==> src/rtl/ula_mc.sv <==
// ula_mc: small multi-cycle ALU.
//   Single-cycle ops (AND/OR/XOR/NOT/ADD/SUB/SHL/SHR, illegal) finish on the
//   accepting edge. MUL (shift-add) and DIVU (restoring) each iterate for BITS
//   cycles in CALC.
// Ports:
//   clk_in, rst_in (async, active-high)
//   start_in/op_in/a_in/b_in : request, sampled on rising edge in IDLE/DONE
//   busy_out                 : iterative op in progress
//   done_out                 : one-cycle result-valid pulse
//   result_out/result2_out   : primary result / MUL high half or DIV remainder
//   zero_out/carry_out/illegal_out : status, held until the next done_out
module ula_mc #(
  parameter int unsigned BITS = 8,
  parameter int unsigned OP   = 8
) (
  input  logic            clk_in,
  input  logic            rst_in,
  input  logic            start_in,
  input  logic [OP-1:0]   op_in,
  input  logic [BITS-1:0] a_in,
  input  logic [BITS-1:0] b_in,
  output logic            busy_out,
  output logic            done_out,
  output logic [BITS-1:0] result_out,
  output logic [BITS-1:0] result2_out,
  output logic            zero_out,
  output logic            carry_out,
  output logic            illegal_out
);

  localparam int unsigned SW = $clog2(BITS);
  localparam int unsigned CW = $clog2(BITS);

  localparam logic [OP-1:0] OP_AND = OP'(0);
  localparam logic [OP-1:0] OP_OR  = OP'(1);
  localparam logic [OP-1:0] OP_XOR = OP'(2);
  localparam logic [OP-1:0] OP_NOT = OP'(3);
  localparam logic [OP-1:0] OP_ADD = OP'(4);
  localparam logic [OP-1:0] OP_SUB = OP'(5);
  localparam logic [OP-1:0] OP_SHL = OP'(6);
  localparam logic [OP-1:0] OP_SHR = OP'(7);
  localparam logic [OP-1:0] OP_MUL = OP'(8);
  localparam logic [OP-1:0] OP_DIV = OP'(9);

  typedef enum logic [1:0] {IDLE, CALC, DONE} state_t;

  state_t          state_q, state_d;
  logic [BITS-1:0] hi_q, hi_d;     // MUL high partial product / DIV remainder
  logic [BITS-1:0] lo_q, lo_d;     // MUL multiplier->low product / DIV dividend->quotient
  logic [BITS-1:0] m_q, m_d;       // MUL multiplicand / DIV divisor
  logic            div_q, div_d;
  logic [CW-1:0]   cnt_q, cnt_d;
  logic [BITS-1:0] res_q, res_d;
  logic [BITS-1:0] res2_q, res2_d;
  logic            zero_q, zero_d;
  logic            carry_q, carry_d;
  logic            ill_q, ill_d;

  logic [BITS:0]   add_w, sub_w;
  logic [BITS-1:0] alu_r;
  logic            alu_c, alu_ill, is_iter;
  logic [BITS:0]   mul_sum, div_sh, div_tr;
  logic [BITS-1:0] step_hi, step_lo;

  // Single-cycle datapath works straight off the request inputs.
  always_comb begin
    add_w   = {1'b0, a_in} + {1'b0, b_in};
    sub_w   = {1'b0, a_in} - {1'b0, b_in};
    alu_r   = '0;
    alu_c   = 1'b0;
    alu_ill = 1'b0;
    is_iter = 1'b0;
    case (op_in)
      OP_AND: alu_r = a_in & b_in;
      OP_OR:  alu_r = a_in | b_in;
      OP_XOR: alu_r = a_in ^ b_in;
      OP_NOT: alu_r = ~a_in;
      OP_ADD: begin alu_r = add_w[BITS-1:0]; alu_c = add_w[BITS]; end
      OP_SUB: begin alu_r = sub_w[BITS-1:0]; alu_c = sub_w[BITS]; end
      OP_SHL: alu_r = a_in << b_in[SW-1:0];
      OP_SHR: alu_r = a_in >> b_in[SW-1:0];
      OP_MUL, OP_DIV: is_iter = 1'b1;
      default: alu_ill = 1'b1;
    endcase
  end

  // One iteration step. MUL and DIV share the {hi,lo} pair so that at the end
  // lo holds result_out and hi holds result2_out for both.
  always_comb begin
    mul_sum = {1'b0, hi_q} + (lo_q[0] ? {1'b0, m_q} : '0);
    div_sh  = {hi_q, lo_q[BITS-1]};
    div_tr  = div_sh - {1'b0, m_q};
    if (div_q) begin
      // Bit BITS of the trial difference is the borrow: restore on borrow.
      if (!div_tr[BITS]) begin
        step_hi = div_tr[BITS-1:0];
        step_lo = {lo_q[BITS-2:0], 1'b1};
      end else begin
        step_hi = div_sh[BITS-1:0];
        step_lo = {lo_q[BITS-2:0], 1'b0};
      end
    end else begin
      step_hi = mul_sum[BITS:1];
      step_lo = {mul_sum[0], lo_q[BITS-1:1]};
    end
  end

  always_comb begin
    state_d = state_q;
    hi_d    = hi_q;
    lo_d    = lo_q;
    m_d     = m_q;
    div_d   = div_q;
    cnt_d   = cnt_q;
    res_d   = res_q;
    res2_d  = res2_q;
    zero_d  = zero_q;
    carry_d = carry_q;
    ill_d   = ill_q;
    case (state_q)
      CALC: begin
        hi_d  = step_hi;
        lo_d  = step_lo;
        cnt_d = cnt_q + CW'(1);
        if (cnt_q == CW'(BITS - 1)) begin
          state_d = DONE;
          res_d   = step_lo;
          res2_d  = step_hi;
          zero_d  = (step_lo == '0);
          carry_d = 1'b0;
          ill_d   = 1'b0;
        end
      end
      default: begin
        if (state_q == DONE) state_d = IDLE;
        if (start_in) begin
          if (is_iter) begin
            state_d = CALC;
            div_d   = (op_in == OP_DIV);
            hi_d    = '0;
            lo_d    = (op_in == OP_DIV) ? a_in : b_in;
            m_d     = (op_in == OP_DIV) ? b_in : a_in;
            cnt_d   = '0;
          end else begin
            state_d = DONE;
            res_d   = alu_r;
            res2_d  = '0;
            zero_d  = (alu_r == '0);
            carry_d = alu_c;
            ill_d   = alu_ill;
          end
        end
      end
    endcase
  end

  always_ff @(posedge clk_in or posedge rst_in) begin
    if (rst_in) begin
      state_q <= IDLE;
      hi_q    <= '0;
      lo_q    <= '0;
      m_q     <= '0;
      div_q   <= 1'b0;
      cnt_q   <= '0;
      res_q   <= '0;
      res2_q  <= '0;
      zero_q  <= 1'b1;
      carry_q <= 1'b0;
      ill_q   <= 1'b0;
    end else begin
      state_q <= state_d;
      hi_q    <= hi_d;
      lo_q    <= lo_d;
      m_q     <= m_d;
      div_q   <= div_d;
      cnt_q   <= cnt_d;
      res_q   <= res_d;
      res2_q  <= res2_d;
      zero_q  <= zero_d;
      carry_q <= carry_d;
      ill_q   <= ill_d;
    end
  end

  assign busy_out    = (state_q == CALC);
  assign done_out    = (state_q == DONE);
  assign result_out  = res_q;
  assign result2_out = res2_q;
  assign zero_out    = zero_q;
  assign carry_out   = carry_q;
  assign illegal_out = ill_q;

endmodule
==> config.mk <==
export PLATFORM = asap7
export DESIGN_NAME = ula_mc
export DESIGN_NICKNAME = d
export VERILOG_FILES = /design/src/rtl/ula_mc.sv
export SDC_FILE = /design/constraint.sdc
export NUM_CORES = 1
export LEC_CHECK = 0
export BUFFER_PORTS_ARGS = -buffer_cell BUFx2_ASAP7_75t_R
export CAP_MARGIN = 20
export CORE_ASPECT_RATIO = 0.6
export CORE_UTILIZATION = 35
export CORNER = TC
export DETAILED_ROUTE_END_ITERATION = 16
export PLACE_DENSITY = 0.64
export SETUP_SLACK_MARGIN = 20.0
export SYNTH_ARGS = -nofsm -noshare
export SYNTH_HDL_FRONTEND = slang
export SYNTH_SLANG_ARGS = --single-unit
==> constraint.sdc <==
# times in ps, capacitances in fF
create_clock -name clk_in -period 710 [get_ports clk_in]
set_input_delay 106.5 -clock clk_in [delete_from_list [all_inputs] [get_ports clk_in]]
set_output_delay 106.5 -clock clk_in [all_outputs]
set_load 0.5 [all_outputs]
==> asap7_excerpts/config.mk <==
# From asap7/config.mk (excerpt)
# The design's config.mk overrides what is set with ?=.
export DONT_USE_CELLS          = *x1p*_ASAP7* *xp*_ASAP7*
export DONT_USE_CELLS          += SDF* ICG*
export IO_PLACER_H             ?= M4
export IO_PLACER_V             ?= M5
export MIN_ROUTING_LAYER       ?= M2
export MIN_CLK_ROUTING_LAYER   ?= M4
export MAX_ROUTING_LAYER       ?= M7
==> asap7_excerpts/tech.lef <==
# From asap7/lef/asap7_tech_1x_201209.lef (excerpt)
LAYER M2
  TYPE ROUTING ;
  DIRECTION HORIZONTAL ;
  WIDTH 0.018 ;
  PITCH 0.045 0.036 ;
END M2
LAYER M3
  TYPE ROUTING ;
  DIRECTION VERTICAL ;
  PITCH 0.036 ;
  WIDTH 0.018 ;
END M3
LAYER M4
  TYPE ROUTING ;
  DIRECTION HORIZONTAL ;
  PITCH 0.048 ;
  WIDTH 0.024 ;
END M4
LAYER M5
  TYPE ROUTING ;
  DIRECTION VERTICAL ;
  PITCH 0.048 ;
  WIDTH 0.024 ;
END M5
LAYER M6
  TYPE ROUTING ;
  DIRECTION HORIZONTAL ;
  PITCH 0.064 ;
  WIDTH 0.032 ;
END M6
LAYER M7
  TYPE ROUTING ;
  DIRECTION VERTICAL ;
  PITCH 0.064 ;
  WIDTH 0.032 ;
  TYPE ROUTING ;
  DIRECTION VERTICAL ;
END M7
# From asap7/lef/asap7sc7p5t_28_R_1x_220121a.lef (excerpt)
SITE asap7sc7p5t
  CLASS CORE ;
  SIZE 0.054 BY 0.270 ;
END asap7sc7p5t
==> asap7_excerpts/setRC.tcl <==
# From asap7/setRC.tcl (excerpt)
# kohm/um and fF/um, for estimates until the routed wires are extracted.
set_layer_rc -layer M2 -resistance 4.62311E-02 -capacitance 1.84542E-01
set_layer_rc -layer M3 -resistance 3.63251E-02 -capacitance 1.53955E-01
set_layer_rc -layer M4 -resistance 2.03083E-02 -capacitance 1.89434E-01
set_layer_rc -layer M5 -resistance 1.93005E-02 -capacitance 1.71593E-01
set_layer_rc -layer M6 -resistance 1.18619E-02 -capacitance 1.76146E-01
set_layer_rc -layer M7 -resistance 1.25311E-02 -capacitance 1.47030E-01
set_wire_rc -signal -resistance 3.23151E-02 -capacitance 1.73323E-01
set_wire_rc -clock -resistance 5.13971E-02 -capacitance 1.44549E-01
==> asap7_excerpts/cells.lib <==
/* Parts of the Liberty data used for synthesis and timing (excerpt, values as in the source).
   Cells: for some kinds of gate, the type with the most instances after synthesis of the first run.
   It also covers part of the worst setup path after synthesis of the first run. Some of that path's
   arcs have their delay table, with only the index points near the path's slews and loads. Of an
   arc's conditions, only those that set its delay on the path are kept. Units and nominal
   conditions, the same in each file, are given once. Everything else is left out. */
/* asap7/lib/NLDM/asap7sc7p5t_AO_RVT_TT_nldm_211120.lib.gz */
library (asap7sc7p5t_AO_RVT_TT_nldm_211120) {
  delay_model : table_lookup;
  capacitive_load_unit (1,ff);
  leakage_power_unit : "1pW";
  time_unit : "1ps";
  voltage_unit : "1V";
  input_threshold_pct_fall : 50;
  input_threshold_pct_rise : 50;
  nom_temperature : 25;
  nom_voltage : 0.7;
  output_threshold_pct_fall : 50;
  output_threshold_pct_rise : 50;
  slew_lower_threshold_pct_fall : 10;
  slew_lower_threshold_pct_rise : 10;
  slew_upper_threshold_pct_fall : 90;
  slew_upper_threshold_pct_rise : 90;
  operating_conditions (PVT_0P7V_25C) {
    process : 1;
    temperature : 25;
    voltage : 0.7;
  }
  lu_table_template (delay_template_7x7_x1) {
    variable_1 : input_net_transition;
    variable_2 : total_output_net_capacitance;
  }
  cell (AO21x1_ASAP7_75t_R) {
    area : 0.08748;
    leakage_power () {
      value : 121.333;
    }
    pin (Y) {
      direction : output;
      function : "(A1 * A2) + (B)";
    }
    pin (A1) {
      direction : input;
      capacitance : 0.556025;
      rise_capacitance : 0.556025;
      fall_capacitance : 0.547479;
    }
    pin (A2) {
      direction : input;
      capacitance : 0.57002;
      rise_capacitance : 0.57002;
      fall_capacitance : 0.56961;
    }
    pin (B) {
      direction : input;
      capacitance : 0.570737;
      rise_capacitance : 0.56451;
      fall_capacitance : 0.570737;
    }
  }
  cell (AO32x1_ASAP7_75t_R) {
    area : 0.11664;
    pin (Y) {
      direction : output;
      function : "(A1 * A2 * A3) + (B1 * B2)";
      timing () {
        related_pin : "B1";
        timing_sense : positive_unate;
        timing_type : combinational;
        when : "(A1 * A2 * !A3 * B2)";
        cell_fall (delay_template_7x7_x1) {
          index_1 ("5, 10, 20, 40");
          index_2 ("0.72, 1.44, 2.88");
          values ( \
            "28.1341, 31.5512, 37.2721", \
            "29.5465, 33.0748, 38.6973", \
            "32.463, 35.9005, 41.6236", \
            "38.9899, 42.4135, 48.0494" \
          );
        }
      }
    }
    pin (A1) {
      direction : input;
      capacitance : 0.502399;
      rise_capacitance : 0.498511;
      fall_capacitance : 0.502399;
    }
    pin (A2) {
      direction : input;
      capacitance : 0.416872;
      rise_capacitance : 0.416872;
      fall_capacitance : 0.413182;
    }
    pin (A3) {
      direction : input;
      capacitance : 0.465327;
      rise_capacitance : 0.465327;
      fall_capacitance : 0.461051;
    }
    pin (B1) {
      direction : input;
      capacitance : 0.443051;
      rise_capacitance : 0.443051;
      fall_capacitance : 0.443037;
    }
    pin (B2) {
      direction : input;
      capacitance : 0.401133;
      rise_capacitance : 0.401133;
      fall_capacitance : 0.395474;
    }
  }
}
/* asap7/lib/NLDM/asap7sc7p5t_INVBUF_RVT_TT_nldm_220122.lib.gz */
library (asap7sc7p5t_INVBUF_RVT_TT_nldm_211120) {
  lu_table_template (delay_template_7x7_x1) {
    variable_1 : input_net_transition;
    variable_2 : total_output_net_capacitance;
  }
  cell (INVx1_ASAP7_75t_R) {
    area : 0.04374;
    leakage_power () {
      value : 51.1588;
    }
    pin (Y) {
      direction : output;
      function : "!A";
      timing () {
        related_pin : "A";
        timing_sense : negative_unate;
        timing_type : combinational;
        cell_fall (delay_template_7x7_x1) {
          index_1 ("40, 80");
          index_2 ("0.72, 1.44");
          values ( \
            "13.269, 17.8226", \
            "17.3575, 23.7179" \
          );
        }
      }
    }
    pin (A) {
      direction : input;
      capacitance : 0.619928;
      rise_capacitance : 0.619928;
      fall_capacitance : 0.619647;
    }
  }
}
/* asap7/lib/NLDM/asap7sc7p5t_OA_RVT_TT_nldm_211120.lib.gz */
library (asap7sc7p5t_OA_RVT_TT_nldm_211120) {
  lu_table_template (delay_template_7x7_x1) {
    variable_1 : input_net_transition;
    variable_2 : total_output_net_capacitance;
  }
  cell (OA211x2_ASAP7_75t_R) {
    area : 0.11664;
    leakage_power () {
      value : 158.446;
    }
    pin (Y) {
      direction : output;
      function : "(A1 * B * C) + (A2 * B * C)";
      timing () {
        related_pin : "B";
        timing_sense : positive_unate;
        timing_type : combinational;
        when : "(A1 * A2 * C)";
        cell_fall (delay_template_7x7_x1) {
          index_1 ("5, 10, 20");
          index_2 ("1.44, 2.88, 5.76");
          values ( \
            "35.09, 39.0991, 45.5272", \
            "36.8354, 40.8781, 47.2683", \
            "40.1358, 44.159, 50.5925" \
          );
        }
      }
    }
    pin (A1) {
      direction : input;
      capacitance : 0.488092;
      rise_capacitance : 0.483123;
      fall_capacitance : 0.488092;
    }
    pin (A2) {
      direction : input;
      capacitance : 0.516908;
      rise_capacitance : 0.516651;
      fall_capacitance : 0.516908;
    }
    pin (B) {
      direction : input;
      capacitance : 0.393812;
      rise_capacitance : 0.393812;
      fall_capacitance : 0.387549;
    }
    pin (C) {
      direction : input;
      capacitance : 0.404454;
      rise_capacitance : 0.404454;
      fall_capacitance : 0.395856;
    }
  }
}
/* asap7/lib/NLDM/asap7sc7p5t_SEQ_RVT_TT_nldm_220123.lib */
library (asap7sc7p5t_SEQ_RVT_TT_nldm_220123) {
  cell (DFFASRHQNx1_ASAP7_75t_R) {
    area : 0.37908;
    leakage_power () {
      value : 288.555;
    }
    pin (QN) {
      direction : output;
      function : "IQN";
    }
    pin (CLK) {
      direction : input;
      capacitance : 0.462899;
      rise_capacitance : 0.462899;
      fall_capacitance : 0.461096;
    }
    pin (D) {
      direction : input;
      capacitance : 0.561679;
      rise_capacitance : 0.561679;
      fall_capacitance : 0.558755;
    }
    pin (RESETN) {
      direction : input;
      capacitance : 0.73979;
      rise_capacitance : 0.73979;
      fall_capacitance : 0.737324;
    }
    pin (SETN) {
      direction : input;
      capacitance : 1.07945;
      rise_capacitance : 1.07724;
      fall_capacitance : 1.07945;
    }
    ff (IQN,IQNN) {
      clear : "!SETN";
      clocked_on : "CLK";
      next_state : "!D";
      preset : "!RESETN";
    }
  }
}
/* asap7/lib/NLDM/asap7sc7p5t_SIMPLE_RVT_TT_nldm_211120.lib.gz */
library (asap7sc7p5t_SIMPLE_RVT_TT_nldm_211120) {
  lu_table_template (delay_template_7x7_x1) {
    variable_1 : input_net_transition;
    variable_2 : total_output_net_capacitance;
  }
  cell (AND2x2_ASAP7_75t_R) {
    area : 0.08748;
    pin (Y) {
      direction : output;
      function : "(A * B)";
      timing () {
        related_pin : "A";
        timing_sense : positive_unate;
        timing_type : combinational;
        cell_fall (delay_template_7x7_x1) {
          index_1 ("20, 40, 80");
          index_2 ("1.44, 2.88, 5.76");
          values ( \
            "25.4196, 28.5315, 33.8085", \
            "32.0602, 35.2617, 40.5906", \
            "42.0096, 45.4473, 51.0381" \
          );
        }
      }
    }
    pin (A) {
      direction : input;
      capacitance : 0.483326;
      rise_capacitance : 0.483326;
      fall_capacitance : 0.470103;
    }
    pin (B) {
      direction : input;
      capacitance : 0.526322;
      rise_capacitance : 0.526025;
      fall_capacitance : 0.526322;
    }
  }
  cell (FAx1_ASAP7_75t_R) {
    area : 0.20412;
    pin (CON) {
      direction : output;
      function : "(!A * !B) + (!A * !CI) + (!B * !CI)";
      timing () {
        related_pin : "CI";
        timing_sense : negative_unate;
        timing_type : combinational;
        when : "(A * !B)";
        cell_fall (delay_template_7x7_x1) {
          index_1 ("20, 40");
          index_2 ("1.44, 2.88");
          values ( \
            "23.1991, 31.6901", \
            "29.6789, 38.1638" \
          );
        }
      }
    }
    pin (SN) {
      direction : output;
      function : "(A * B * !CI) + (A * !B * CI) + (!A * B * CI) + (!A * !B * !CI)";
    }
    pin (A) {
      direction : input;
      capacitance : 1.82696;
      rise_capacitance : 1.82329;
      fall_capacitance : 1.82696;
    }
    pin (B) {
      direction : input;
      capacitance : 1.99671;
      rise_capacitance : 1.99586;
      fall_capacitance : 1.99671;
    }
    pin (CI) {
      direction : input;
      capacitance : 1.49446;
      rise_capacitance : 1.4923;
      fall_capacitance : 1.49446;
    }
  }
}
Cells and area after synthesis of the first run, for the excerpt's cell types
Cells by type: INVx1 (count 73, area 3.193 um2); OA211x2 (count 53, area 6.182 um2); DFFASRHQNx1 (count 49, area 18.575 um2); AO21x1 (count 48, area 4.199 um2); AND2x2 (count 32, area 2.799 um2); FAx1 (count 8, area 1.633 um2); AO32x1 (count 7, area 0.816 um2); types not in the excerpt (38) (count 416, area 45.635 um2); all cells (count 686, area 83.033 um2).

Slew, load and delay along the worst setup path after synthesis of the first run
OpenSTA, ideal clock, no wires.

Kind: input port to flip-flop. Input arrival: 106.5 ps.

Arcs: BUFx2 (timing arc A to Y, transitions fall to fall, slew at the input 0.0 ps, load capacitance 7.67 fF, cell delay 28.3 ps); BUFx2 (timing arc A to Y, transitions fall to fall, slew at the input 29.9 ps, load capacitance 6.06 fF, cell delay 35.8 ps); AND2x2 (timing arc A to Y, transitions fall to fall, slew at the input 25.0 ps, load capacitance 1.49 fF, cell delay 27.2 ps); FAx1 (timing arc CI to CON, transitions fall to rise, slew at the input 10.9 ps, load capacitance 2.01 fF, cell delay 30.7 ps); INVx1 (timing arc A to Y, transitions rise to fall, slew at the input 57.1 ps, load capacitance 0.96 fF, cell delay 16.8 ps); MAJx2 (timing arc C to Y, transitions fall to fall, slew at the input 18.9 ps, load capacitance 0.96 fF, cell delay 30.1 ps); MAJx2 (timing arc C to Y, transitions fall to fall, slew at the input 11.3 ps, load capacitance 2.70 fF, cell delay 32.2 ps); MAJx2 (timing arc C to Y, transitions fall to fall, slew at the input 16.9 ps, load capacitance 0.95 fF, cell delay 29.5 ps); OAI21x1 (timing arc A2 to Y, transitions fall to rise, slew at the input 10.7 ps, load capacitance 1.49 fF, cell delay 14.9 ps); FAx1 (timing arc CI to CON, transitions rise to fall, slew at the input 20.8 ps, load capacitance 2.13 fF, cell delay 27.5 ps); AO21x1 (timing arc A1 to Y, transitions fall to fall, slew at the input 41.4 ps, load capacitance 0.44 fF, cell delay 29.0 ps); AO32x1 (timing arc B1 to Y, transitions fall to fall, slew at the input 9.0 ps, load capacitance 0.44 fF, cell delay 27.9 ps); AO32x1 (timing arc B1 to Y, transitions fall to fall, slew at the input 10.2 ps, load capacitance 0.39 fF, cell delay 28.0 ps); OA211x2 (timing arc B to Y, transitions fall to fall, slew at the input 9.8 ps, load capacitance 1.06 fF, cell delay 35.7 ps); AO221x1 (timing arc B1 to Y, transitions fall to fall, slew at the input 14.3 ps, load capacitance 1.25 fF, cell delay 31.9 ps); OAI21x1 (timing arc B to Y, transitions fall to rise, slew at the input 15.9 ps, load capacitance 0.56 fF, cell delay 8.6 ps).

Data arrival time: 540.6 ps. Required time: 683.1 ps. Slack: 142.5 ps.

==> results of run 1 <==
## flip-flops by register name, summed over array words and instances (netlist names)
name	flops
hi_q	8
lo_q	8
m_q	8
result2_out	8
result_out	8
cnt_q	3
state_q	2
carry_out	1
div_q	1
illegal_out	1
zero_out	1
## cell families after synthesis
group | count (synthesis) | share of synthesized area [%]
AO/OA/AOI/OAI | 239 | 34.9
AND/OR/NAND/NOR | 216 | 23.8
buffers and inverters | 134 | 9.78
flip-flops | 49 | 22.4
XOR/XNOR | 26 | 5.02
adder cells (fa/ha/maj) | 21 | 4.02
other | 1 | 0.0527
## metrics by stage
| stage | hold WS, ps | instance area (µm²) | util (%) | cells | worst slack (ps) |
|---|---|---|---|---|---|
| 5_1_grt | 58.6 | 87.3 | 38.0 | 818 | 167 |
| 3_5_place_dp | 57.2 | 86.5 | 37.6 | 810 | 118 |
| 4_1_cts | 56.1 | 87.3 | 38.0 | 818 | 183 |
| 2_1_floorplan | 54.7 | 85.1 | - | 734 | 142 |
| 6_report | 55.7 | 87.3 | 38.0 | 818 | 173 |
| 3_3_place_gp | 56.7 | 86.5 | 37.6 | 810 | 123 |
## power by group through the flow
stage	logic [W]	registers [W]	clock network, W
final	0.000217	0.000105	0.0000459
after global routing	0.000226	0.000106	0.0000485
after CTS	0.000216	0.000104	0.0000460
after detailed placement	0.000216	0.000106	0
after global placement	0.000215	0.000106	0
after floorplan	0.000210	0.0000931	0
## worst paths after layout
path,end,slack (ps),depth (start not counted)
hold reg to reg,result_out[3],56,1
setup / recovery,result_out[7],173,16
setup reg to reg,zero_out,216,7
max in group asynchronous,zero_out,548,3
min in group asynchronous,result2_out[4],87,3
hold / removal,result_out[3],56,1
## layer usage
metal	share of wire, %	track usage [%]	wire (µm)	vias up
M3	37	12.0	804	582
M4	18	4.74	380	31
M1	-	-	-	2468
M6	0	0	0	0
M7	0	0	0	-
M5	0.93	0.782	20	0
M2	44	23.7	944	3807
## area by class of cell
type | instances | area share (%)
well taps | 86 | 2.87
inverters | 73 | 3.67
clock buffers | 7 | 0.868
flip-flops and latches | 49 | 21.3
repair buffers | 51 | 4.32
multi-input cells | 502 | 64.5
clock inverters | 1 | 0.0835
tie cells | 49 | 2.45
## cells in the final DEF, fill, tap and decap left out, types with 9 or more instances in the layout
cell / n
OR4x1: 14
AND2x2: 32
TIEHIx1: 49
OR2x2: 27
OA21x2: 36
BUFx2: 48
AND3x1: 21
XNOR2x2: 18
DFFASRHQNx1: 49
OAI22x1: 10
NAND2x1: 47
AOI21x1: 21
OR3x1: 37
AO21x1: 48
NOR2x1: 19
OAI21x1: 16
INVx1: 72
AO221x1: 9
OA211x2: 53
MAJx2: 13
==> metrics.txt, run 1 <==
register area share after synthesis 22.4%; Setup crit end kind flip-flop; # diodes 0; Die Span X 21.9 µm; Mapped Cells between 600 and 700; Post-CTS Resized 0; die area roughly 300 µm²; fin crit period 537 ps; RSZ-0062 raised after global routing false; vias in the first global route about 5600; Sw Ratio 42.5%; Unique masters post-synth 45; worst path required time between 700 and 800 ps; GR Util All Layers 8.31%; Reg-to-Reg Start state_q[0]; Mapped Area 83.0 µm²; crit-path leading delay family compound AO/OA/AOI/OAI gates; Sw Pwr 0.000156 W; GPL Wtd Cong 0.584; Crit Path Class in -> reg; Worst-path clk slew 28 ps; Core Area 230 µm²; Final Max Slew Viols 0; top cells by area, synth DFFASRHQNx1 22%, OA211x2 7.4%, AO21x1 5.1%; Total Power 0.000368 W; worst min path class reg -> reg; CP max stage cell OA211x2; Final Cycle Share 75.7%; HPWL after DPL 1690 µm; area delta synth->final 5.18%; Min-Delay Startpoint result_out[3]; maximum root-to-sink buffer count 2; status complete, no violations; Sequential Power Share 28.5%; H-tree depth 2; Int Power 0.000211 W; critical path cell sequence BUFx2 -> INVx1 -> AND2x2 -> FAx1 -> INVx1 -> MAJx2 -> MAJx2 -> MAJx2 -> OAI21x1 -> FAx1 -> AO21x1 -> AO32x1 -> AO32x1 -> OA211x2 -> AO221x1 -> OAI21x1; syn avg cell area 0.121 µm²; Chip Height 13.9 µm; area of the multi-input gates ~56 µm²; clk_skew 3.45 ps; fraction of registers with async set/reset 100%; Fillers around 1200; starting density of the core 36.1%; Routed Antenna Nets 0; Top FF cell, synth DFFASRHQNx1; Site Rows 43; Seq cells post-synth 49; Clock power frac 12.5%; CP Data Arrival Time 577 ps; CTS buffer count 5; final wirelength about 2100 µm; list of most frequent post-synthesis cells 73 x INVx1, 53 x OA211x2, 49 x DFFASRHQNx1, 48 x AO21x1, 48 x BUFx2; flip-flop and latch area about 19 µm²; final setup fails 0; Hold-fix buffers, CTS 0; setup TNS 0 ps; routed length per instance 2.63 µm; critical path peak fanout 8; Clk Latency, worst-skew pair a little under 60 ps; biggest area consumer among synthesized cells DFFASRHQNx1; Buffers on Ports 47; DR vias 6888; Gate power share 59.1%; vias per inst 8.42; NumNets Final 766; clock root buffer master BUFx4; final hold vios 0; CP dominant cell by count MAJx2; TritonCTS clock tree built; Slew HR 32.7%; clk sinks 49; max cap viols 0; post-synth top area share 22.4%; total gr overflow 0; Crit path buffers/inverters 3; Worst IR Drop VDD 1.56 mV; CP startpoint a_in[0]; first-pass GRT wire length ~3200 µm; number of setup buffers added after CTS 0; maximum clock frequency around 1.9 GHz; TritonRoute pass-1 iters 4; Critical Path Start Type input pin; IO Pins 48; largest net degree at the start of global routing 50; max incr delay on CP 38 ps; top-count cell post-synth INVx1; share of layout cells above drive strength 1 36.7%; power density cells 4210 mW/mm²; Synth Warn # 1; 1st-iter DRT viols between 200 and 250; worst slew pin tran approximately 220 ps; P_leak around 66 nW; DRC viols 0
Power figures use the tool's default switching activity.
==> run 2: changes to the inputs <==
Clock period 710 ps to 500 ps, I/O delays scaled along.
==> metrics.txt, run 2 (same netlist as run 1, synthesis figures left out) <==
status complete, no violations; CP startpoint m_q[0]; clk sinks 49; clock root buffer master BUFx4; internal reg-to-reg setup slack a little over 40 ps; vias per inst 8.17; # diodes 0; flip-flop and latch area 18.6 µm²; 1st-iter DRT viols 209; Hold-fix buffers, CTS 0; WL M4 382 µm; Sw Ratio 42.0%; Gate power share 61.7%; Fillers 1147; share of layout cells above drive strength 1 approximately two fifths; P_leak 70.2 nW; Post-CTS Resized 0; fin crit period approximately 460 ps; CP Data Arrival Time 500 ps; HPWL after DPL 1730 µm; max cap viols 0; DRC viols 0; TritonCTS clock tree built; Routed Antenna Nets 0; DR vias 6926; routed length per instance 2.55 µm; Setup crit end kind flip-flop; most common cell after layout, fill and taps aside INVx1; H-tree depth 2; worst slew pin tran 226 ps; Critical Path Start Type flip-flop; area of the multi-input gates 56.4 µm²; Cells on Worst Hold Path 3; final hold vios 0; CTS buffer count 5; Final Cycle Share 91.8%; IO Pins between 40 and 50; die area 305 µm²; Sequential Power Share 25.3%; Crit Path Class reg -> reg; most frequent cells in the layout 70 x INVx1, 53 x OA211x2, 49 x DFFASRHQNx1, 49 x TIEHIx1, 48 x AO21x1; terminus of the critical flop-to-flop path hi_q[7]; maximum root-to-sink buffer count 2; number of setup buffers added after CTS 0; Buffers on Ports 47; Reg-to-Reg Start m_q[0]; total gr overflow 0; TritonRoute pass-1 iters 4; largest net degree at the start of global routing 50; Sw Pwr around 0.00023 W; M3 WL 787 µm; Site Rows 43; Core Area about 230 µm²; Clock power frac roughly an eighth; starting density of the core a little over a third; worst path required time 541 ps; Die Span X about 22 µm; GR Util All Layers 8.44%; maximum clock frequency 2.18 GHz; critical path peak fanout 6; M2 WL approximately 960 µm; worst min path class in -> reg; power density cells approximately 6000 mW/mm²; vias in the first global route 5771; R2R cell count 13; NumNets Final ~800; final wirelength 2160 µm; Final Max Slew Viols 0; setup TNS 0 ps; Slew HR 29.3%; RSZ-0062 raised after global routing false; area delta synth->final 8.81%; Clk Latency, worst-skew pair 60 ps; GPL Wtd Cong 0.646; hold_ws around 43 ps; final setup fails 0; CP Capture Point hi_q[7]; first-pass GRT wire length between 3000 and 4000 µm; Chip Height 13.9 µm; clk_skew 5.62 ps; Worst-path clk slew 31 ps; Int Power roughly 0.00031 W; Worst IR Drop VDD roughly 2.4 mV
-- run 2: cell types whose count changed in the layout (fill, tap and decap cells not counted), sizes merged --
| cell | change |
|---|---|
| BUF | +29 |
| CKINVDC | +1 |
-- run 2: layout make-up --
cell class | instances | area share (%)
multi-input cells | 502 | 62.4
inverters | 73 | 3.61
well taps | 86 | 2.78
tie cells | 49 | 2.37
repair buffers | 81 | 7.08
clock inverters | 2 | 0.436
clock buffers | 6 | 0.791
flip-flops and latches | 49 | 20.6
-- run 2: per-layer routing --
| layer | part of all wire [%] | track usage, % |
|---|---|---|
| M3 | 36 | 12.2 |
| M7 | 0 | 0 |
| M5 | 1.2 | 0.809 |
| M4 | 18 | 4.41 |
| M6 | 0 | 0 |
| M2 | 45 | 24.4 |
-- run 2: worst min path at each step --
stage	from	endpoint	slack, ps
final	start_in	state_q[1]	43
after global routing	start_in	state_q[1]	43
after CTS	start_in	state_q[1]	41
after detailed placement	result_out[5]	result_out[5]	57
after global placement	result_out[0]	result_out[0]	57
after floorplan	result_out[5]	result_out[5]	55
-- run 2: per-stage QoR --
step	instance area (µm²)	power, W	utilization, %	setup slack, ps	cells
5_1_grt	90.4	0.000558	39.3	29.4	848
3_3_place_gp	89.2	0.000466	38.8	12.9	840
2_1_floorplan	85.7	0.000431	-	5.68	734
4_1_cts	90.4	0.000536	39.3	41.4	848
3_5_place_dp	89.2	0.000467	38.8	8.31	840
6_report	90.4	0.000536	39.3	40.8	848
-- run 2: power by group through the flow --
stage	logic (W)	registers, W	clock network (W)
floorplan	0.000299	0.000132	0
global placement	0.000328	0.000138	0
detailed placement	0.000329	0.000138	0
CTS	0.000330	0.000136	0.0000706
global route	0.000347	0.000137	0.0000739
finish	0.000331	0.000136	0.0000694
-- run 2: critical path, stage by stage (launching register included) --
cell and delay, ps:
DFFASRHQNx1 76, BUFx3 34, OA21x2 26, OR4x1 49
NAND2x1 23, FAx1 31, OA22x2 34, OA22x2 25
AO21x1 22, AO21x1 22, MAJx2 29, OR2x2 23
OA31x2 30, OAI22x1 15
==> run 3: changes to the inputs <==
Settings changed: CORE_ASPECT_RATIO 0.6 to 0.9.
==> metrics.txt, run 3 (same netlist as run 1, synthesis figures left out) <==
IO Pins 48; Buffers on Ports 47; DR vias 6681; share of layout cells above drive strength 1 38.9%; P_leak 69.1 nW; setup TNS 0 ps; number of setup buffers added after CTS 0; worst path required time 538 ps; placed cell area 89.2 µm²; maximum clock frequency 2.21 GHz; max cap viols 0; Setup crit end kind flip-flop; clock root buffer master BUFx4; Routed Antenna Nets 0; Worst-path clk slew 28 ps; Post-CTS Resized 0; Hold-fix buffers, CTS 0; total gr overflow 0; Post-Place Setup Slack 7.69 ps; Core Area 232 µm²; CP Data Arrival Time around 490 ps; clk_skew 4.09 ps; Site Rows 53; worst min path class in -> reg; final wirelength 1920 µm; worst slew pin tran 209 ps; terminus of the critical flop-to-flop path result2_out[7]; TritonCTS clock tree built; NumNets Final ~800; Crit Path Class reg -> reg; area delta synth->final 8.36%; most common cell after layout, fill and taps aside INVx1; GPL Wtd Cong about 0.63; Final Max Slew Viols 0; maximum root-to-sink buffer count 2; TritonRoute pass-1 iters 4; # diodes 0; Min-Delay Startpoint start_in; clk sinks 49; Slew HR 34.6%; first-pass GRT wire length 3010 µm; RSZ-0062 raised after global routing false; DRC viols 0; R2R cell count 12; starting density of the core 35.8%; Clk Latency, worst-skew pair ~60 ps; H-tree depth 2; Die Span X 18.2 µm; CTS buffer count 5; cell area after layout 90.0 µm²; HPWL after DPL between 1000 and 1500 µm; 1st-iter DRT viols between 150 and 200; vias in the first global route 5765; routed length per instance 2.22 µm; internal reg-to-reg setup slack 48 ps; final setup fails 0; final worst setup slack 47.9 ps; critical path peak fanout 9; Worst IR Drop VDD approximately 3.2 mV; power density cells 5800 mW/mm²; Chip Height 16.6 µm; vias per inst 7.76; final hold vios 0; Cells on Worst Hold Path 3; Reg-to-Reg Start lo_q[0]; fin crit period 452 ps; most frequent cells in the layout 70 x INVx1, 53 x OA211x2, 49 x DFFASRHQNx1, 49 x TIEHIx1; die area 303 µm²; Core Util, Final 38.8%; GR Util All Layers 7.50%; Hold Path Sink state_q[1]; Final Cycle Share between 90% and 100%; largest net degree at the start of global routing 50; Critical Path Start Type flip-flop; status complete, no violations
-- run 3: area by class of cell --
class,instances,area [µm²]
Tie cell,49,2.14
Multi-Input combinational cell,502,56.4
Fill cell,1157,142
Timing Repair Buffer,74,5.79
Tap cell,106,3.09
Inverter,73,3.27
Clock buffer,6,0.583
Sequential cell,49,18.6
Clock inverter,2,0.175
-- run 3: worst max-delay path, stage by stage, from the launching register on --
cell,delay (ps)
DFFASRHQNx1,93
OR4x1,49
MAJx2,35
NAND2x1,22
FAx1,32
OA22x2,34
OA22x2,25
AO21x1,22
AO21x1,22
MAJx2,29
OR2x2,23
OA31x2,30
OAI22x1,15
-- run 3: how the worst max path moves through the flow --
| stage | start | end | cells past startpoint | slack, ps |
|---|---|---|---|---|
| after detailed placement | a_in[0] | result_out[7] | 17 | 8 |
| after floorplan | b_in[0] | result_out[7] | 16 | 6 |
| after global routing | m_q[0] | hi_q[0] | 11 | 33 |
| after CTS | lo_q[0] | result2_out[7] | 12 | 49 |
| final | lo_q[0] | result2_out[7] | 12 | 48 |
| after global placement | a_in[0] | result_out[7] | 17 | 10 |
-- run 3: where the power goes --
part / switching [W] / leakage, nW / total [W] / internal [W]
Clock: 0.0000386 / 0.870 / 0.0000608 / 0.0000221
Combinational: 0.000156 / 59.8 / 0.000323 / 0.000167
Sequential: 0.0000253 / 8.37 / 0.000138 / 0.000113
-- run 3: metrics by stage --
step	hold slack (ps)	cells	total power, W
6_report	43.0	861	0.000522
5_1_grt	40.5	861	0.000542
4_1_cts	41.5	861	0.000522
3_5_place_dp	56.9	853	0.000463
3_3_place_gp	56.6	853	0.000461
2_1_floorplan	54.7	734	0.000431
-- run 3: routing by layer --
layer	vias to the layer above	routed length [µm]	GRT usage, %
M7	-	0	0
M6	0	0	0
M5	0	34	1.32
M4	30	189	1.44
M3	438	889	13.8
M2	3699	802	20.2
M1	2514	-	-
